### config.mk
export PLATFORM = ihp-sg13g2
export DESIGN_NAME = vga_source_switcher
export DESIGN_NICKNAME = d
export VERILOG_FILES = /design/src/rtl/vga_source_switcher.sv
export SDC_FILE = /design/constraint.sdc
export NUM_CORES = 1
export LEC_CHECK = 0
export BUFFER_PORTS_ARGS = -buffer_cell sg13g2_buf_2
export CELL_PAD_IN_SITES_DETAIL_PLACEMENT = 1
export CELL_PAD_IN_SITES_GLOBAL_PLACEMENT = 1
export CORE_MARGIN = 20
export CORE_UTILIZATION = 45
export DETAILED_ROUTE_END_ITERATION = 12
export PLACE_DENSITY_LB_ADDON = 0.1
export SLEW_MARGIN = 20
export SYNTH_ARGS = -nofsm -noshare
export SYNTH_HDL_FRONTEND = slang
export SYNTH_SLANG_ARGS = --single-unit
### constraint.sdc
create_clock -name clk -period 1.2 [get_ports clk]
set_input_delay 0.12 -clock clk [delete_from_list [all_inputs] [get_ports clk]]
set_output_delay 0.12 -clock clk [all_outputs]
set_load 0.005 [all_outputs]
### src/rtl/vga_source_switcher.sv
// vga_source_switcher: debounced pushbutton requests a swap of the VGA mux
// source. The swap lands on a vsync start of the displayed source. Black is
// then forced for a few frames of the new source. A vsync timeout keeps
// the sequence moving when a source is dead.
module vga_source_switcher #(
  parameter int unsigned DEBOUNCE_CYCLES = 1000000,
  parameter int unsigned BLANK_FRAMES    = 2,
  parameter int unsigned VS_TIMEOUT      = 2000000,
  parameter bit          VS_ACTIVE_LOW   = 1'b1
) (
  input  logic clk,
  input  logic rst_n,
  input  logic btn,
  input  logic vgaV1,
  input  logic vgaV2,
  output logic sel,
  output logic blank,
  output logic busy,
  output logic req_pending
);

  localparam int  DB_W     = $clog2(DEBOUNCE_CYCLES + 1);
  localparam int  TO_W     = $clog2(VS_TIMEOUT + 1);
  localparam int  FRM_W    = $clog2(BLANK_FRAMES + 1);
  // Idle level of the vsync pins: high for low-active pulses.
  localparam logic VS_INACT = VS_ACTIVE_LOW;

  typedef enum logic [1:0] {
    S_IDLE    = 2'd0,
    S_WAIT_VS = 2'd1,
    S_BLANK   = 2'd2
  } state_t;

  logic             r_btn_s1, r_btn_s2, r_btn_db, r_req;
  logic [DB_W-1:0]  r_db_cnt;
  logic             r_v1_s1, r_v1_s2, r_v1_d;
  logic             r_v2_s1, r_v2_s2, r_v2_d;
  state_t           r_state, w_state_next;
  logic             r_sel, w_sel_next;
  logic             r_blank, w_blank_next;
  logic             r_pending, w_pending_next;
  logic [FRM_W-1:0] r_frm, w_frm_next;
  logic [TO_W-1:0]  r_to_cnt, w_to_next;
  logic             w_btn_diff, w_v1_start, w_v2_start;
  logic             w_vs_real, w_to_hit, w_vs_ev, w_busy;

  // Two-flop synchronisers plus one edge register per vsync input.
  always_ff @(posedge clk or negedge rst_n) begin
    if (!rst_n) begin
      r_btn_s1 <= 1'b0;
      r_btn_s2 <= 1'b0;
      r_v1_s1  <= VS_INACT;
      r_v1_s2  <= VS_INACT;
      r_v1_d   <= VS_INACT;
      r_v2_s1  <= VS_INACT;
      r_v2_s2  <= VS_INACT;
      r_v2_d   <= VS_INACT;
    end else begin
      r_btn_s1 <= btn;
      r_btn_s2 <= r_btn_s1;
      r_v1_s1  <= vgaV1;
      r_v1_s2  <= r_v1_s1;
      r_v1_d   <= r_v1_s2;
      r_v2_s1  <= vgaV2;
      r_v2_s2  <= r_v2_s1;
      r_v2_d   <= r_v2_s2;
    end
  end

  assign w_btn_diff = (r_btn_s2 != r_btn_db);

  // Debounce: flip the accepted level after a run of differing samples;
  // a press (0->1 flip) emits a one-cycle request pulse.
  always_ff @(posedge clk or negedge rst_n) begin
    if (!rst_n) begin
      r_btn_db <= 1'b0;
      r_db_cnt <= '0;
      r_req    <= 1'b0;
    end else if (w_btn_diff) begin
      if (r_db_cnt == DB_W'(DEBOUNCE_CYCLES - 1)) begin
        r_btn_db <= ~r_btn_db;
        r_db_cnt <= '0;
        r_req    <= ~r_btn_db;
      end else begin
        r_db_cnt <= r_db_cnt + 1'b1;
        r_req    <= 1'b0;
      end
    end else begin
      r_db_cnt <= '0;
      r_req    <= 1'b0;
    end
  end

  assign w_v1_start = (r_v1_s2 != VS_INACT) && (r_v1_d == VS_INACT);
  assign w_v2_start = (r_v2_s2 != VS_INACT) && (r_v2_d == VS_INACT);
  assign w_vs_real  = r_sel ? w_v2_start : w_v1_start;
  assign w_busy     = (r_state != S_IDLE);
  assign w_to_hit   = w_busy && (r_to_cnt == TO_W'(VS_TIMEOUT - 1));
  assign w_vs_ev    = w_vs_real || w_to_hit;

  // Sequencer state and registered outputs.
  always_ff @(posedge clk or negedge rst_n) begin
    if (!rst_n) begin
      r_state   <= S_IDLE;
      r_sel     <= 1'b0;
      r_blank   <= 1'b0;
      r_pending <= 1'b0;
      r_frm     <= '0;
      r_to_cnt  <= '0;
    end else begin
      r_state   <= w_state_next;
      r_sel     <= w_sel_next;
      r_blank   <= w_blank_next;
      r_pending <= w_pending_next;
      r_frm     <= w_frm_next;
      r_to_cnt  <= w_to_next;
    end
  end

  // Next-state logic: swap on a watched vsync, count blanked frames,
  // queue at most one request while a swap is in flight.
  always_comb begin
    w_state_next   = r_state;
    w_sel_next     = r_sel;
    w_blank_next   = r_blank;
    w_pending_next = r_pending;
    w_frm_next     = r_frm;
    w_to_next      = '0;
    if (w_busy && !w_vs_ev) begin
      w_to_next = r_to_cnt + 1'b1;
    end
    case (r_state)
      S_IDLE: begin
        if (r_req || r_pending) begin
          w_state_next   = S_WAIT_VS;
          // Consuming the queued request while a new one arrives keeps the new one.
          w_pending_next = r_req && r_pending;
        end
      end
      S_WAIT_VS: begin
        if (r_req) w_pending_next = 1'b1;
        if (w_vs_ev) begin
          w_state_next = S_BLANK;
          w_sel_next   = ~r_sel;
          w_blank_next = 1'b1;
          w_frm_next   = '0;
        end
      end
      S_BLANK: begin
        if (r_req) w_pending_next = 1'b1;
        if (w_vs_ev) begin
          if (r_frm == FRM_W'(BLANK_FRAMES - 1)) begin
            w_state_next = S_IDLE;
            w_blank_next = 1'b0;
            w_frm_next   = '0;
          end else begin
            w_frm_next = r_frm + 1'b1;
          end
        end
      end
      default: begin
        w_state_next = S_IDLE;
      end
    endcase
  end

  assign sel         = r_sel;
  assign blank       = r_blank;
  assign busy        = w_busy;
  assign req_pending = r_pending;

endmodule

==> reports/metrics.cfg <==
[logic_synthesis]
synth.distinct_cells = 31
synth_seq_cells = 58
synthesis.yosys.warnings = 1
synth.largest_area_cell = dfrbpq_1
synth_area_leaders = dfrbpq_1 (57%), xnor2_1 (6.1%), nor2_1 (6.0%)
ys_seq_area_share_pct = 57.1
postSynthCellCount = 267
netlist.area_leader.share_pct = 57.1
synth_area_um2 = 4980
synth_nets = 272
postSynthAreaPerCell_um2 = 18.6

[detailed_routing]
ant_nets = 0
wl_um = 7540
drtIter0Drc = 91
dr_wl_metal3_um = 2970
drc = 0
dr.pass1.iters = 4
via_per_inst = 5.71
wl_per_cell_um = 21.7
dr_total_vias = 1981
metal2_length_um = 4550
wl_metal4_um = 21

[placement]
hpwl_um = 5260
io_buffers = 8
routabilityCongestion = 0.480
dp_worst_setup_slack_ns = -0.00657
post-place-cells = 309
placed_area_um2 = 5300

[die]
nWellTaps = 0
dieArea_um2 = 21100
rows = 27
start_util_pct = 46.6
core-area_um2 = 10700
die_h_um = 145
die_w_um = 145
ios = 9

[timing]
period_share_pct = 96.4
max_freq_ghz = 0.864
drv_fanout = 1
worstMarginPinSlew_ns = 0.228
skew_ns = 0.00431
setup_viol = 0
relSlewSlack_pct = 90.9
setup_ws_ns = 0.0431
rsz0062_at_grt = yes
slew_viol_final = 0
fin_crit_ns = 1.16
hold_violations = 0
hold_ws_ns = 0.0287

[global_route]
grt_pass1_wl_um = 12500
grt_max_degree = 17
first_global_vias = 2109
track_usage_pct = 5.31
overflow = 0
antenna_found_initial = 0

[status]
status = complete, but fails checks
violations = fanout limit

[clocking]
cts_buffer_depth = 2
cts_sinks = 58
clk_latency_ns = 0.33
cts_tree = done
cts_root_buf = buf_4
clkTransAtPathRegs_ns = 0.03
cts-buffers-inserted = 17
cts_htree_levels = 4

[setup_path]
regToRegStartpoint = r_to_cnt[0]
endpoint = blank
endpoint_kind = flip-flop
worstRegToRegCells = 6
cp.required_ns = 1.41
r2r_end = blank
startpoint = r_to_cnt[0]
r2r_slack_ns = 0.04
path_class = flip-flop to flip-flop
cp.arrival_ns = 1.37
start_kind = flip-flop
cp_max_fo = 5

[cells_and_area]
final_layout_size_suffix_gt1_share_pct = 16.7
fin_nets = 339
fin_cells = 347
finish.instance_area_um2 = 5900
fillerInstances = 694
area_growth_pct = 18.5
n_antenna_cell = 0
final_core_util_pct = 55.3

[power]
worst_ir_drop_vdd_mv = 5.37
p_leak_nw = 295
power_density_nw_per_um2 = 746

[job]
maxCapViolCount = 0

[hold_path]
hp-class = input pin to async pin

-- logic make-up (layout without fill, tap and decap cells) --
| family | after synthesis | count (layout) | share of synthesized area, % |
|---|---|---|---|
| muxes | 1 | 1 | 0.364 |
| xor gates and xnor gates | 40 | 40 | 11.7 |
| AOI/OAI and AO/OA | 15 | 15 | 2.95 |
| buffers and inverters | 24 | 104 | 4.05 |
| DFF | 58 | 58 | 57.1 |
| and+or+nand+nor | 129 | 129 | 23.9 |
-- repair_timing --
action / CTS / global route
pin swaps: 1 / 7
hold buffers: 3 / 0
setup buffers: 0 / 3
endpoints found under the hold margin: 3 / 0
setup endpoints to repair: 24 / 31
resized for setup: 2 / 8
-- worst min-delay path by stage --
stage	start	endpoint	slack, ns	depth (start not counted)
after floorplan	btn	r_btn_s1	0.15	0
after global placement	r_v1_s1	r_v1_s2	0.18	0
after detailed placement	r_v2_s1	r_v2_s2	0.18	0
after CTS	rst_n	r_to_cnt[13]	0.02	1
after global routing	rst_n	r_db_cnt[1]	0.01	1
final	rst_n	r_to_cnt[13]	0.03	1
-- critical path, stage by stage, from the launching register on --
cell	delay (ns)
dfrbpq_2	0.18
and4_2	0.21
and4_1	0.17
nand4_1	0.17
buf_2	0.14
nand3b_1	0.05
and3_1	0.11
-- stage by stage --
step	TNS [ns]	total power [W]
6_report	0	0.00440
2_1_floorplan	0	0.00268
3_5_place_dp	-0.00657	0.00272
4_1_cts	0	0.00443
3_3_place_gp	0	0.00272
5_1_grt	-0.0198	0.00455
-- sequential cells by signal (all words and copies together), names as in the netlist, 2 cells and up --
name	flops
r_db_cnt	20
r_frm	2
r_state	2
r_to_cnt	21
-- per-layer routing --
metal	share of wire [%]	vias up	global-route usage, %
Metal5	0	-	0
Metal4	0.28	0	0
Metal3	39	9	7.67
Metal2	60	894	14.4
Metal1	-	1078	-
-- cell type report --
class	instances	area, um2	area share, %
clock inverters	6	32.7	0.553
multi-input cells	185	1970	33.4
clock buffers	26	457	7.75
repair buffers	56	503	8.52
flip-flops and latches	58	2850	48.3
inverters	16	87.1	1.48
-- where the power goes --
group | switching, W | total, W | internal (W)
sequential | 0.00000474 | 0.00263 | 0.00263
clock | 0.000595 | 0.00170 | 0.00110
combinational | 0.0000451 | 0.0000725 | 0.0000273
total | 0.000645 | 0.00440 | 0.00376
-- synthesized netlist by cell type --
library cell   n
a21o_1         2
and4_2         1
and2_1         6
mux2_1         1
nor2_1        41
nand2_1       16
dfrbpq_1      58
or3_1          1
or2_1          2
nand3_1       13
o21ai_1        4
buf_1          5
nor2b_1        2
buf_2          1
buf_8          1
nor2_2        10
or4_1          2
nand4_1        8
nand2b_1       3
and4_1         7
nor3_1         7
inv_1         16
nand2b_2       1
xor2_1        19
nand3b_1       1
buf_16         1
and3_1         4
xnor2_1       21
a21oi_1        7
a22oi_1        2
nor4_1         4
-- layout by cell type (no fill, tap or decap), types with 3 or more instances in the layout --
master,synthesis,layout
and4_1,7,5
buf_2,1,16
nand2_1,16,16
inv_1,16,22
nand3_1,13,13
o21ai_1,4,4
xnor2_1,21,21
and4_2,1,3
nor3_1,7,7
and3_1,4,4
nor4_2,0,3
dfrbpq_2,0,4
nor2_2,10,10
nand2b_1,3,3
dlygate4sd3_1,0,3
a21oi_1,7,7
buf_8,1,18
and2_1,6,6
xor2_1,19,19
buf_1,5,43
nand4_1,8,8
dfrbpq_1,58,54
nor2_1,41,41
Note: power is estimated with default switching activity, not from simulation.
